[config.mk]
export PLATFORM = asap7
export DESIGN_NAME = muldiv_unit
export DESIGN_NICKNAME = d
export VERILOG_FILES = /design/src/rtl/muldiv_unit.sv
export SDC_FILE = /design/constraint.sdc
export NUM_CORES = 1
export LEC_CHECK = 0
export ABC_AREA = 1
export BUFFER_PORTS_ARGS = -buffer_cell BUFx2_ASAP7_75t_R
export CORE_MARGIN = 2
export CORE_UTILIZATION = 50
export CORNER = WC
export DETAILED_ROUTE_END_ITERATION = 6
export GPL_TIMING_DRIVEN = 0
export HOLD_SLACK_MARGIN = 5.0
export PLACE_DENSITY = 0.68
export SYNTH_ARGS = -nofsm -noshare
export SYNTH_HDL_FRONTEND = slang
export SYNTH_SLANG_ARGS = --single-unit
[constraint.sdc]
# times in ps, capacitances in fF
create_clock -name clk -period 650 [get_ports clk]
set_input_delay 0 -clock clk [delete_from_list [all_inputs] [get_ports clk]]
set_output_delay 0 -clock clk [all_outputs]
set_load 10 [all_outputs]
[src/rtl/muldiv_unit.sv]
// Iterative 32-bit multiply/divide unit with architectural HI/LO registers.
// Shift-add multiply and restoring divide, one bit per cycle, then a sign fix-up.
module muldiv_unit (
   input  logic        clk,
   input  logic        reset,
   input  logic        AnyStall,
   input  logic        Valid_EX,
   input  logic [2:0]  Op_EX,
   input  logic [31:0] SrcA_EX,
   input  logic [31:0] SrcB_EX,
   output logic [31:0] Result_MD,
   output logic        Stall_EX,
   output logic        Busy_MD,
   output logic        Done_MD,
   output logic [31:0] Hi,
   output logic [31:0] Lo
);

   typedef enum logic [1:0] {S_IDLE, S_MUL, S_DIV, S_FIX} state_e;

   state_e      state_q;
   logic [4:0]  cnt_q;
   logic [63:0] acc_q;
   logic [31:0] b_q;
   logic [31:0] hi_q;
   logic [31:0] lo_q;
   logic        is_div_q;
   logic        neg_q;
   logic        rneg_q;
   logic        dz_q;
   logic        done_q;

   logic        idle;
   logic        take;
   logic        start;
   logic        mt;
   logic        sa;
   logic        sb;
   logic [31:0] abs_a;
   logic [31:0] abs_b;
   logic [32:0] msum;
   logic [63:0] mul_d;
   logic [32:0] dcand;
   logic [32:0] ddiff;
   logic [63:0] div_d;
   logic [63:0] prod_fix;
   logic [31:0] quo_fix;
   logic [31:0] rem_fix;

   assign idle  = (state_q == S_IDLE);
   assign take  = Valid_EX & ~AnyStall & idle;
   assign start = take & ~Op_EX[2];
   assign mt    = take & (Op_EX[2:1] == 2'b10);

   // Even opcodes (MULT, DIV) are the signed variants.
   assign sa    = SrcA_EX[31] & ~Op_EX[0];
   assign sb    = SrcB_EX[31] & ~Op_EX[0];
   assign abs_a = sa ? -SrcA_EX : SrcA_EX;
   assign abs_b = sb ? -SrcB_EX : SrcB_EX;

   assign msum  = {1'b0, acc_q[63:32]} + (acc_q[0] ? {1'b0, b_q} : 33'd0);
   assign mul_d = {msum, acc_q[31:1]};

   // Remainder lives in acc_q[63:32], dividend/quotient shifts through [31:0].
   assign dcand = acc_q[63:31];
   assign ddiff = dcand - {1'b0, b_q};
   assign div_d = ddiff[32] ? {dcand[31:0], acc_q[30:0], 1'b0}
                            : {ddiff[31:0], acc_q[30:0], 1'b1};

   assign prod_fix = neg_q ? -acc_q : acc_q;
   assign quo_fix  = neg_q ? -acc_q[31:0] : acc_q[31:0];
   assign rem_fix  = rneg_q ? -acc_q[63:32] : acc_q[63:32];

   always_ff @(posedge clk or negedge reset) begin
      if (!reset) begin
         state_q  <= S_IDLE;
         cnt_q    <= 5'd0;
         acc_q    <= 64'd0;
         b_q      <= 32'd0;
         hi_q     <= 32'd0;
         lo_q     <= 32'd0;
         is_div_q <= 1'b0;
         neg_q    <= 1'b0;
         rneg_q   <= 1'b0;
         dz_q     <= 1'b0;
         done_q   <= 1'b0;
      end else begin
         done_q <= 1'b0;
         unique case (state_q)
            S_IDLE: begin
               if (start) begin
                  acc_q    <= {32'd0, abs_a};
                  b_q      <= abs_b;
                  is_div_q <= Op_EX[1];
                  neg_q    <= sa ^ sb;
                  rneg_q   <= sa;
                  dz_q     <= (SrcB_EX == 32'd0);
                  cnt_q    <= 5'd0;
                  state_q  <= Op_EX[1] ? S_DIV : S_MUL;
               end else if (mt) begin
                  if (Op_EX[0]) lo_q <= SrcA_EX;
                  else          hi_q <= SrcA_EX;
               end
            end
            S_MUL: begin
               acc_q <= mul_d;
               cnt_q <= cnt_q + 5'd1;
               if (cnt_q == 5'd31) state_q <= S_FIX;
            end
            S_DIV: begin
               acc_q <= div_d;
               cnt_q <= cnt_q + 5'd1;
               if (cnt_q == 5'd31) state_q <= S_FIX;
            end
            S_FIX: begin
               if (!is_div_q) begin
                  hi_q <= prod_fix[63:32];
                  lo_q <= prod_fix[31:0];
               end else if (dz_q) begin
                  // Remainder holds |dividend|; rem_fix restores the raw value.
                  hi_q <= rem_fix;
                  lo_q <= 32'hFFFF_FFFF;
               end else begin
                  hi_q <= rem_fix;
                  lo_q <= quo_fix;
               end
               done_q  <= 1'b1;
               state_q <= S_IDLE;
            end
         endcase
      end
   end

   assign Busy_MD   = ~idle;
   assign Stall_EX  = Valid_EX & Busy_MD;
   assign Done_MD   = done_q;
   assign Hi        = hi_q;
   assign Lo        = lo_q;
   assign Result_MD = (Op_EX == 3'd6) ? hi_q :
                      (Op_EX == 3'd7) ? lo_q : 32'd0;

endmodule

==> impl_metrics.py, run 1 <==
metrics = {
    "global_routing": {
        "grt_max_degree": 53,
        "track_usage_pct": 14.1,
        "grt_pass1_wl_um": 14500,
        "grt_pass1_vias": 24400,
        "grt-ovfl-total": 0,
    },
    "worst_setup_path": {
        "path_max_fanout": 5,
        "start_kind": "flip-flop",
        "crit_type": "flip-flop to flip-flop",
        "endpoint_kind": "flip-flop",
        "crit_arrival_ps": 726,
        "worstPathRequired_ps": 733,
    },
    "timing": {
        "slew_headroom_pct": 44.9,
        "setup_violations": 0,
        "fin_skew_ps": 12.5,
        "rsz0062_at_grt": "true",
        "hold_viol_final": 0,
        "finalMaxSlewViolations": 0,
        "min_period_ps": 643,
        "period_share_pct": 98.9,
        "worst_slew_pin_slew_ps": 176,
        "max_clock_freq_mhz": 1560,
        "holdWs_ps": 8.28,
    },
    "finish": {
        "final_util_pct": 60.0,
        "fin_cells": 3624,
        "diodes": 0,
        "layout-area-overhead-vs-synth_pct": 18.7,
        "nets": 3500,
        "drive_above_1_share_pct": 34.3,
    },
    "synth": {
        "ys_ff_latch": 172,
        "avgSynthCellArea_um2": 0.114,
        "synthArstFlopShare_pct": 100,
        "yosys-top-cells-count": "INVx1, NAND2x1, NOR2x1",
        "synthMostInstantiatedCell": "INVx1",
        "synthCells": 2759,
        "yosys_warnings": 1,
        "synthTopCellsByArea": "DFFASRHQNx1, AOI21x1, NAND2x1, NOR2x1, OAI21x1",
        "ys.flop_type": "DFFASRHQNx1",
        "yosysTopAreaCell": "DFFASRHQNx1",
        "synth_cell_type_count": 47,
        "synth_area_um2": 313,
        "ys_seq_area_share_pct": 20.8,
        "yosysTopAreaCellShare_pct": 20.8,
    },
    "power_and_ir_drop": {
        "p_leak_nw": 3770,
        "p_switching_mw": 2.36,
        "p_seq_share_pct": 12.6,
        "p_clk_share_pct": 6.5,
        "internal-power_mw": 1.97,
        "sw_frac_of_total_pct": 54.4,
        "ir_drop_mv": 3.90,
        "comb_power_share_pct": 80.9,
        "cellPowerDensity_mw_per_mm2": 11700,
    },
    "cts": {
        "clk_pin_slew_ps": 22,
        "root_buffer": "BUFx8",
        "cts_tree": "done",
        "cts_buffer_depth": 2,
        "clock_latency_ps": 126,
        "numClockSinks": 172,
        "cts.htree.levels": 4,
        "cts_made_buffers": 17,
    },
    "outcome": {
        "status": "completed",
    },
    "flow_run": {
        "cap_violations": 0,
    },
    "floorplan": {
        "core_um2": 620,
        "initial_core_util_pct": 50.5,
        "dieWidth_um": 29.0,
        "dieArea_um2": 843,
        "io_pins": 170,
        "row_count": 92,
        "dieHeight_um": 29.0,
    },
    "min_path": {
        "hp-class": "primary input to flip-flop",
    },
    "drt": {
        "drc": 0,
        "wire_per_inst_um": 2.77,
        "avgViaCountPerCell": 7.64,
        "wl_m3_um": 4880,
        "routed-wl-m4_um": 1380,
        "first_pass_iters": 4,
        "drt-initial-drc-count": 382,
        "ant_nets": 0,
        "wl_um": 10100,
        "via_count": 27700,
        "m2_length_um": 3270,
    },
    "placement": {
        "gp_congestion": 0.657,
        "place_inst": 3285,
        "port-buffer-count": 168,
        "dp_hpwl_um": 8290,
    },
}
-- routing by layer --
layer | share of wire, % | up-vias | track usage, %
M7 | 0.23 | - | 0.347
M2 | 33 | 15100 | 30.7
M3 | 49 | 2172 | 29.0
M4 | 14 | 251 | 4.16
M1 | - | 10200 | -
M6 | 0.0099 | 4 | 0
M5 | 4.9 | 5 | 4.66
-- final timing paths --
kind                       startpoint         to  slack, ps  depth (start not counted)
setup / recovery              b_q[16]  acc_q[61]          7                         15
hold / removal               Op_EX[2]    b_q[30]          8                          4
setup reg to reg              b_q[16]  acc_q[61]          7                         15
hold reg to reg              cnt_q[4]   cnt_q[4]         82                          1
max in group asynchronous       reset    b_q[14]        447                          9
min in group asynchronous       reset     Lo[31]         26                          7
-- state kept, by name (all words and copies together), names as in the netlist, 2 cells and up --
register and count:
acc_q 64, Hi 32, Lo 32, b_q 32, cnt_q 5, state_q 2
-- stage by stage --
stage | area [um^2] | worst slack [ps] | power, mW | TNS, ps
2_1_floorplan | 321 | 37.5 | 3.33 | 0
3_3_place_gp | 338 | -62.8 | 3.83 | -1504
3_5_place_dp | 340 | -65.9 | 3.85 | -1655
4_1_cts | 366 | 0.821 | 4.21 | 0
5_1_grt | 372 | -9.47 | 4.47 | -35.3
6_report | 372 | 7.06 | 4.34 | 0
-- critical path, stage by stage (launching register included) --
cell	delay, ps
DFFASRHQNx1	134
XOR2x2	75
NOR2x1	22
INVx2	25
NOR2x2	27
NAND2x2	24
NOR2x1	24
OAI21x1	31
INVx2	21
OAI21x1	35
NAND2x2	28
BUFx6f	40
BUFx12f	33
OAI21x1	23
NAND2x1	23
NAND3x1	26
-- power groups by stage --
stage	sequential, mW	combinational [mW]	clock, mW
2_1_floorplan	0.539	2.79	0
3_3_place_gp	0.568	3.26	0
3_5_place_dp	0.568	3.29	0
4_1_cts	0.554	3.38	0.285
5_1_grt	0.551	3.63	0.294
6_report	0.545	3.51	0.284
-- timing repair --
item,CTS,global route
cloned,1,1
hold buffers,231,0
endpoints found under the hold margin,259,0
setup buffers,17,57
pin swaps,7,27
setup endpoints to repair,33,37
-- logic make-up after synthesis --
family,count (synthesis),synth area share [%]
xor+xnor,142,7.32
other cells,1,0.0140
simple gates,973,28.8
fa+ha+maj,10,0.466
flops,172,20.8
buf+inv,569,10.2
compound gates,892,32.4
-- area by class of cell --
class                           count  area, um^2
Sequential cell                   172        65.2
Tie cell                          172        7.52
Fill cell                        3383         248
Clock buffer                       20        5.79
Tap cell                          184        5.37
Multi-Input combinational cell   2017         217
Clock inverter                     12        2.22
Timing Repair Buffer              478        36.6
Inverter                          419        18.8
Buffer                            150        13.6
-- cell usage in the layout (no fill, tap or decap), drive strengths merged --
master,instances
BUF,648
AO21,172
OR3,66
AND5,2
NAND3,34
AO32,3
NOR3,10
AND3,82
AND2,157
MAJ,8
OA21,142
OR2,6
OR4,6
AOI211,3
XNOR2,40
OAI21,198
DFFASRHQN,172
OA211,5
AOI221,21
AOI21,246
AOI22,47
INV,427
AO221,4
TIEHI,172
OA22,9
AND4,11
OAI22,3
CKINVDC,4
XOR2,102
AO22,39
NOR2,284
FA,2
NAND2,315
Power figures use the tool's default switching activity.
==> run 2: changes to the inputs <==
--- a/config.mk
+++ b/config.mk
@@ -10,10 +10,12 @@
 export CORE_MARGIN = 2
 export CORE_UTILIZATION = 50
 export CORNER = WC
+export CTS_CLUSTER_SIZE = 10
 export DETAILED_ROUTE_END_ITERATION = 6
 export GPL_TIMING_DRIVEN = 0
 export HOLD_SLACK_MARGIN = 5.0
 export PLACE_DENSITY = 0.68
+export SETUP_SLACK_MARGIN = 50.0
 export SYNTH_ARGS = -nofsm -noshare
 export SYNTH_HDL_FRONTEND = slang
 export SYNTH_SLANG_ARGS = --single-unit
==> run 2 against run 1 <==
Effect of this change:
- routed wire length grew 2.4%
- non-clock buffer count grew 105
- clock power is essentially flat
- utilization grew 1.9 points
- highest routed layer unchanged
- sequential share of layout area shrank 0.54 points
==> impl_metrics.py, run 2 (same netlist as run 1, synthesis figures left out) <==
metrics = {
    "timing": {
        "worst_slew_pin_slew_ps": 177,
        "slew_headroom_pct": 44.7,
        "setup_violations": 0,
        "min_period_ps": 639,
        "rsz0062_at_grt": "true",
        "finalMaxSlewViolations": 0,
        "fin_skew_ps": 15.3,
        "hold_viol_final": 0,
        "period_share_pct": 98.3,
        "setup_ws_ps": 11.0,
        "max_clock_freq_mhz": 1560,
    },
    "power_and_ir_drop": {
        "internal-power_mw": 2.10,
        "p_leak_nw": 3990,
        "cellPowerDensity_mw_per_mm2": 11800,
        "p_switching_mw": 2.42,
        "p_seq_share_pct": 12.1,
        "sw_frac_of_total_pct": 53.5,
        "comb_power_share_pct": 81.7,
        "p_clk_share_pct": 6.2,
        "ir_drop_mv": 6.24,
    },
    "global_routing": {
        "grt_pass1_wl_um": 14700,
        "grt-ovfl-total": 0,
        "grt_pass1_vias": 24800,
        "grt_max_degree": 64,
        "track_usage_pct": 14.3,
    },
    "drt": {
        "m2_length_um": 3260,
        "wl_m3_um": 5210,
        "first_pass_iters": 4,
        "routed-wl-m4_um": 1370,
        "drc": 0,
        "wl_um": 10300,
        "via_count": 28300,
        "wire_per_inst_um": 2.76,
        "drt-initial-drc-count": 467,
        "avgViaCountPerCell": 7.59,
        "ant_nets": 0,
    },
    "cts": {
        "numClockSinks": 172,
        "cts.htree.levels": 4,
        "cts_made_buffers": 17,
        "clock_latency_ps": 127,
        "clk_pin_slew_ps": 22,
        "cts_tree": "done",
        "root_buffer": "BUFx8",
        "cts_buffer_depth": 2,
    },
    "placement": {
        "pre_cts_ws_ps": -45.2,
        "dp_hpwl_um": 8230,
        "port-buffer-count": 168,
        "gp_congestion": 0.671,
    },
    "min_path": {
        "hp-class": "primary input to flip-flop",
        "worstHoldStart": "AnyStall",
    },
    "worst_setup_path": {
        "crit_type": "flip-flop to flip-flop",
        "worstPathRequired_ps": 741,
        "slowest_delay_ps": 87,
        "cp-startpoint": "acc_q[0]",
        "crit_chain": "BUFx6f, INVx6, BUFx12f, AND3x1, BUFx3, FAx1, INVx1, AOI21x1, NOR2x2, BUFx3, AOI21x1, NOR2x1, INVx1, NAND2x1, AOI21x1, AOI21x1, AOI21x1",
        "path_max_fanout": 6,
        "cp.buffers_inverters": 7,
        "r2r-start": "acc_q[0]",
        "reg2reg_slack_ps": 11,
        "endpoint_kind": "flip-flop",
        "cp_slowest_cell": "DFFASRHQNx1",
        "crit_arrival_ps": 730,
        "cp_top_family": "buffers and inverters",
        "start_kind": "flip-flop",
        "cp_common_cell": "AOI21x1",
    },
    "finish": {
        "layout-area-overhead-vs-synth_pct": 22.5,
        "final_util_pct": 61.9,
        "final_cell_mix": "BUFx2, INVx1, NAND2x1",
        "layout_commonest_cell": "BUFx2",
        "largest_reg_flops": 64,
        "diodes": 0,
        "regMostFlops": "acc_q",
        "fill_cells": 3306,
        "drive_above_1_share_pct": 37.5,
        "nets": 3605,
    },
    "floorplan": {
        "dieWidth_um": 29.0,
        "row_count": 92,
        "dieHeight_um": 29.0,
        "io_pins": 170,
        "dieArea_um2": 843,
        "initial_core_util_pct": 50.5,
        "core_um2": 620,
    },
    "flow_run": {
        "cap_violations": 0,
    },
    "outcome": {
        "status": "completed",
    },
}
run 2: cell count changes in the layout (fill, tap and decap cells not counted), sizes merged:
| cell | change |
|---|---|
| CKINVDC | +3 |
| BUF | +102 |
run 2: area by class of cell:
type                       instances  area, um^2  share of cell area (%)
timing repair buffer             583        45.4                    11.8
sequential                       172        65.2                    17.0
clock buffer                      17        5.31                    1.38
tie                              172        7.52                    1.96
multi-input combinational       2017         218                    56.9
tap                              184        5.37                    1.40
buffer                           150        14.5                    3.77
clock inverter                    15        3.16                   0.824
inverter                         419        19.1                    4.98
run 2: power by group through the flow:
stage	registers [mW]	clock network [mW]	logic (mW)
final	0.548	0.282	3.70
after global routing	0.555	0.292	3.82
after CTS	0.547	0.283	3.48
after detailed placement	0.570	0	3.28
after global placement	0.570	0	3.25
after floorplan	0.539	0	2.79
run 2: metal layers:
layer / part of all wire (%) / vias up / global-route usage, %
M1: - / 10400 / -
M2: 32 / 15500 / 30.8
M3: 51 / 2244 / 30.5
M4: 13 / 214 / 3.32
M5: 4.2 / 4 / 4.48
M6: 0.019 / 2 / 0.0219
M7: 0.13 / - / 0.160
run 2: what timing repair did:
item / in CTS / in global routing
gates cloned: 3 / 2
endpoints found under the setup margin: 97 / 77
pin swaps: 64 / 101
setup buffers: 89 / 98
endpoints found under the hold margin: 302 / 4
hold buffers: 218 / 2
resized for setup: 53 / 71
run 2: final timing paths:
kind	end	cells after the start
setup / recovery	acc_q[55]	17
hold / removal	b_q[29]	6
setup reg to reg	acc_q[55]	17
hold reg to reg	Lo[17]	1
max in group asynchronous	acc_q[46]	8
min in group asynchronous	Hi[2]	6
run 2: worst register-to-register path: stages (launching register included):
cell	delay, ps
DFFASRHQNx1	87
BUFx6f	39
INVx6	19
BUFx12f	29
AND3x1	25
BUFx3	31
FAx1	47
INVx1	40
AOI21x1	39
NOR2x2	33
BUFx3	35
AOI21x1	39
NOR2x1	41
INVx1	23
NAND2x1	17
AOI21x1	20
AOI21x1	25
AOI21x1	22
run 2: per-stage QoR:
stage               total power [mW]  area (um^2)  hold WS (ps)  instances  TNS, ps
floorplan                       3.33          321         -28.2       2930        0
global placement                3.82          338          44.9       3282     -132
detailed placement              3.85          340          7.42       3285     -269
CTS                             4.31          373          5.63       3627        0
global route                    4.66          384          9.31       3729        0
finish                          4.53          384          12.2       3729        0
==> run 3: changes to the inputs <==
--- a/config.mk
+++ b/config.mk
@@ -6,15 +6,15 @@
 export NUM_CORES = 1
 export LEC_CHECK = 0
 export ABC_AREA = 1
-export BUFFER_PORTS_ARGS = -buffer_cell BUFx2_ASAP7_75t_R
 export CORE_MARGIN = 2
 export CORE_UTILIZATION = 50
 export CORNER = WC
 export CTS_CLUSTER_SIZE = 10
 export DETAILED_ROUTE_END_ITERATION = 6
+export DONT_BUFFER_PORTS = 1
 export GPL_TIMING_DRIVEN = 0
 export HOLD_SLACK_MARGIN = 5.0
-export PLACE_DENSITY = 0.68
+export PLACE_DENSITY = 0.66
 export SETUP_SLACK_MARGIN = 50.0
 export SYNTH_ARGS = -nofsm -noshare
 export SYNTH_HDL_FRONTEND = slang
==> run 3 against run 2 <==
Effect of this change:
- cell area down 1.1%
- total power down 0.26%
- critical endpoint is now acc_q[41]
- clock power about the same
- flip-flop and latch count unchanged
- sequential share of layout area up 0.19 points
- first-iteration DRC count up 16%
- combinational power about the same
- worst hold slack worse by 1.7 ps
- die area unchanged
==> impl_metrics.py, run 3 (same netlist as run 1, synthesis figures left out) <==
metrics = {
    "outcome": {
        "status": "completed",
    },
    "cts": {
        "cts.htree.levels": 4,
        "cts_buffer_depth": 2,
        "cts_tree": "done",
        "clk_pin_slew_ps": 22,
        "root_buffer": "BUFx8",
        "numClockSinks": 172,
        "cts_made_buffers": 17,
        "clock_latency_ps": 126,
    },
    "min_path": {
        "hp-class": "primary input to flip-flop",
    },
    "floorplan": {
        "row_count": 92,
        "dieHeight_um": 29.0,
        "initial_core_util_pct": 50.5,
        "dieWidth_um": 29.0,
        "dieArea_um2": 843,
        "io_pins": 170,
        "core_um2": 620,
    },
    "global_routing": {
        "grt-ovfl-total": 0,
        "grt_max_degree": 173,
        "grt_pass1_vias": 24700,
        "grt_pass1_wl_um": 14700,
        "track_usage_pct": 14.3,
    },
    "drt": {
        "ant_nets": 0,
        "drt-initial-drc-count": 540,
        "wire_per_inst_um": 2.84,
        "routed-wl-m4_um": 1310,
        "wl_um": 10400,
        "via_count": 28200,
        "avgViaCountPerCell": 7.72,
        "wl_m3_um": 5440,
        "drc": 0,
        "first_pass_iters": 4,
        "m2_length_um": 3250,
    },
    "finish": {
        "layout_commonest_cell": "BUFx2",
        "regMostFlops": "acc_q",
        "seqCellArea_um2": 65.2,
        "diodes": 0,
        "layout-area-overhead-vs-synth_pct": 21.2,
        "fill_cells": 3303,
        "drive_above_1_share_pct": 36.8,
        "multi_input_area_um2": 220,
        "nets": 3535,
        "final_cell_mix": "BUFx2, INVx1, NAND2x1",
        "largest_reg_flops": 64,
    },
    "timing": {
        "rsz0062_at_grt": "true",
        "fin_skew_ps": 12.8,
        "setup_ws_ps": 9.24,
        "max_clock_freq_mhz": 1560,
        "min_period_ps": 641,
        "setup_violations": 0,
        "worst_slew_pin_slew_ps": 190,
        "tns_ps": 0,
        "hold_viol_final": 0,
        "slew_headroom_pct": 40.5,
        "period_share_pct": 98.6,
        "finalMaxSlewViolations": 0,
    },
    "power_and_ir_drop": {
        "cellPowerDensity_mw_per_mm2": 11900,
        "ir_drop_mv": 4.60,
        "p_leak_nw": 3940,
    },
    "worst_setup_path": {
        "path_max_fanout": 6,
        "start_kind": "flip-flop",
        "crit_type": "flip-flop to flip-flop",
        "endpoint_kind": "flip-flop",
        "worstPathRequired_ps": 737,
        "crit_arrival_ps": 727,
    },
    "placement": {
        "dp_hpwl_um": 8140,
        "pre_cts_ws_ps": -38.4,
        "port-buffer-count": 0,
        "gp_congestion": 0.642,
    },
    "flow_run": {
        "cap_violations": 0,
    },
}
-- run 3: metrics by stage --
stage | cell area (um^2) | hold slack (ps) | util [%] | power, mW | cells
final | 380 | 10.5 | 61.3 | 4.52 | 3659
after global routing | 380 | 8.09 | 61.3 | 4.65 | 3659
after CTS | 367 | 5.11 | 59.1 | 4.28 | 3538
after detailed placement | 326 | -22.3 | 52.6 | 3.78 | 3114
after global placement | 326 | -21.6 | 52.6 | 3.76 | 3114
after floorplan | 321 | -28.2 | - | 3.33 | 2930
-- run 3: path summary, 6_finish.rpt --
check / start / endpoint / slack [ps] / cells after the start
min in group asynchronous: reset / Lo[4] / 21 / 7
worst min register to register: Lo[24] / Lo[24] / 83 / 1
worst max register to register: acc_q[0] / acc_q[41] / 9 / 14
worst min-delay path: SrcA_EX[20] / Lo[20] / 11 / 6
max in group asynchronous: reset / acc_q[48] / 477 / 8
worst max-delay path: acc_q[0] / acc_q[41] / 9 / 14
-- run 3: worst max-delay path: stages (launching register included) --
cell and delay (ps):
DFFASRHQNx1 100, BUFx6f 46, INVx6 18, BUFx12f 27
AND3x1 36, BUFx3 33, FAx1 36, INVx1 35
AND3x1 53, OAI21x1 37, OAI21x1 45, BUFx3 41
XOR2x2 40, OA21x2 38, AOI21x1 17
-- run 3: per-layer routing --
metal	track usage, %	part of all wire (%)	vias to the layer above
M1	-	-	10200
M2	30.1	31	15500
M3	31.7	52	2225
M4	3.54	13	256
M7	0	0	-
M6	0	0.12	0
M5	3.82	3.6	6
-- run 3: where the power goes --
part           internal (mW)  total [mW]  switching, mW
Combinational           1.48        3.69           2.21
Sequential             0.445       0.545         0.0998
Clock                  0.154       0.283          0.129
-- run 3: cell type report --
cell class	count	share of cell area, %
Timing Repair Buffer	513	10.6
Sequential cell	172	17.2
Buffer	150	3.83
Inverter	419	5.02
Tap cell	184	1.41
Clock inverter	14	0.714
Multi-Input combinational cell	2017	57.8
Tie cell	172	1.98
Clock buffer	18	1.42
-- run 3: timing repair --
action                                 in CTS  in global routing
setup buffers                              82                114
setup endpoints to repair                 131                 71
cloned                                      3                  2
endpoints found under the hold margin     309                 39
pin swaps                                  56                120
hold buffers                              307                  3
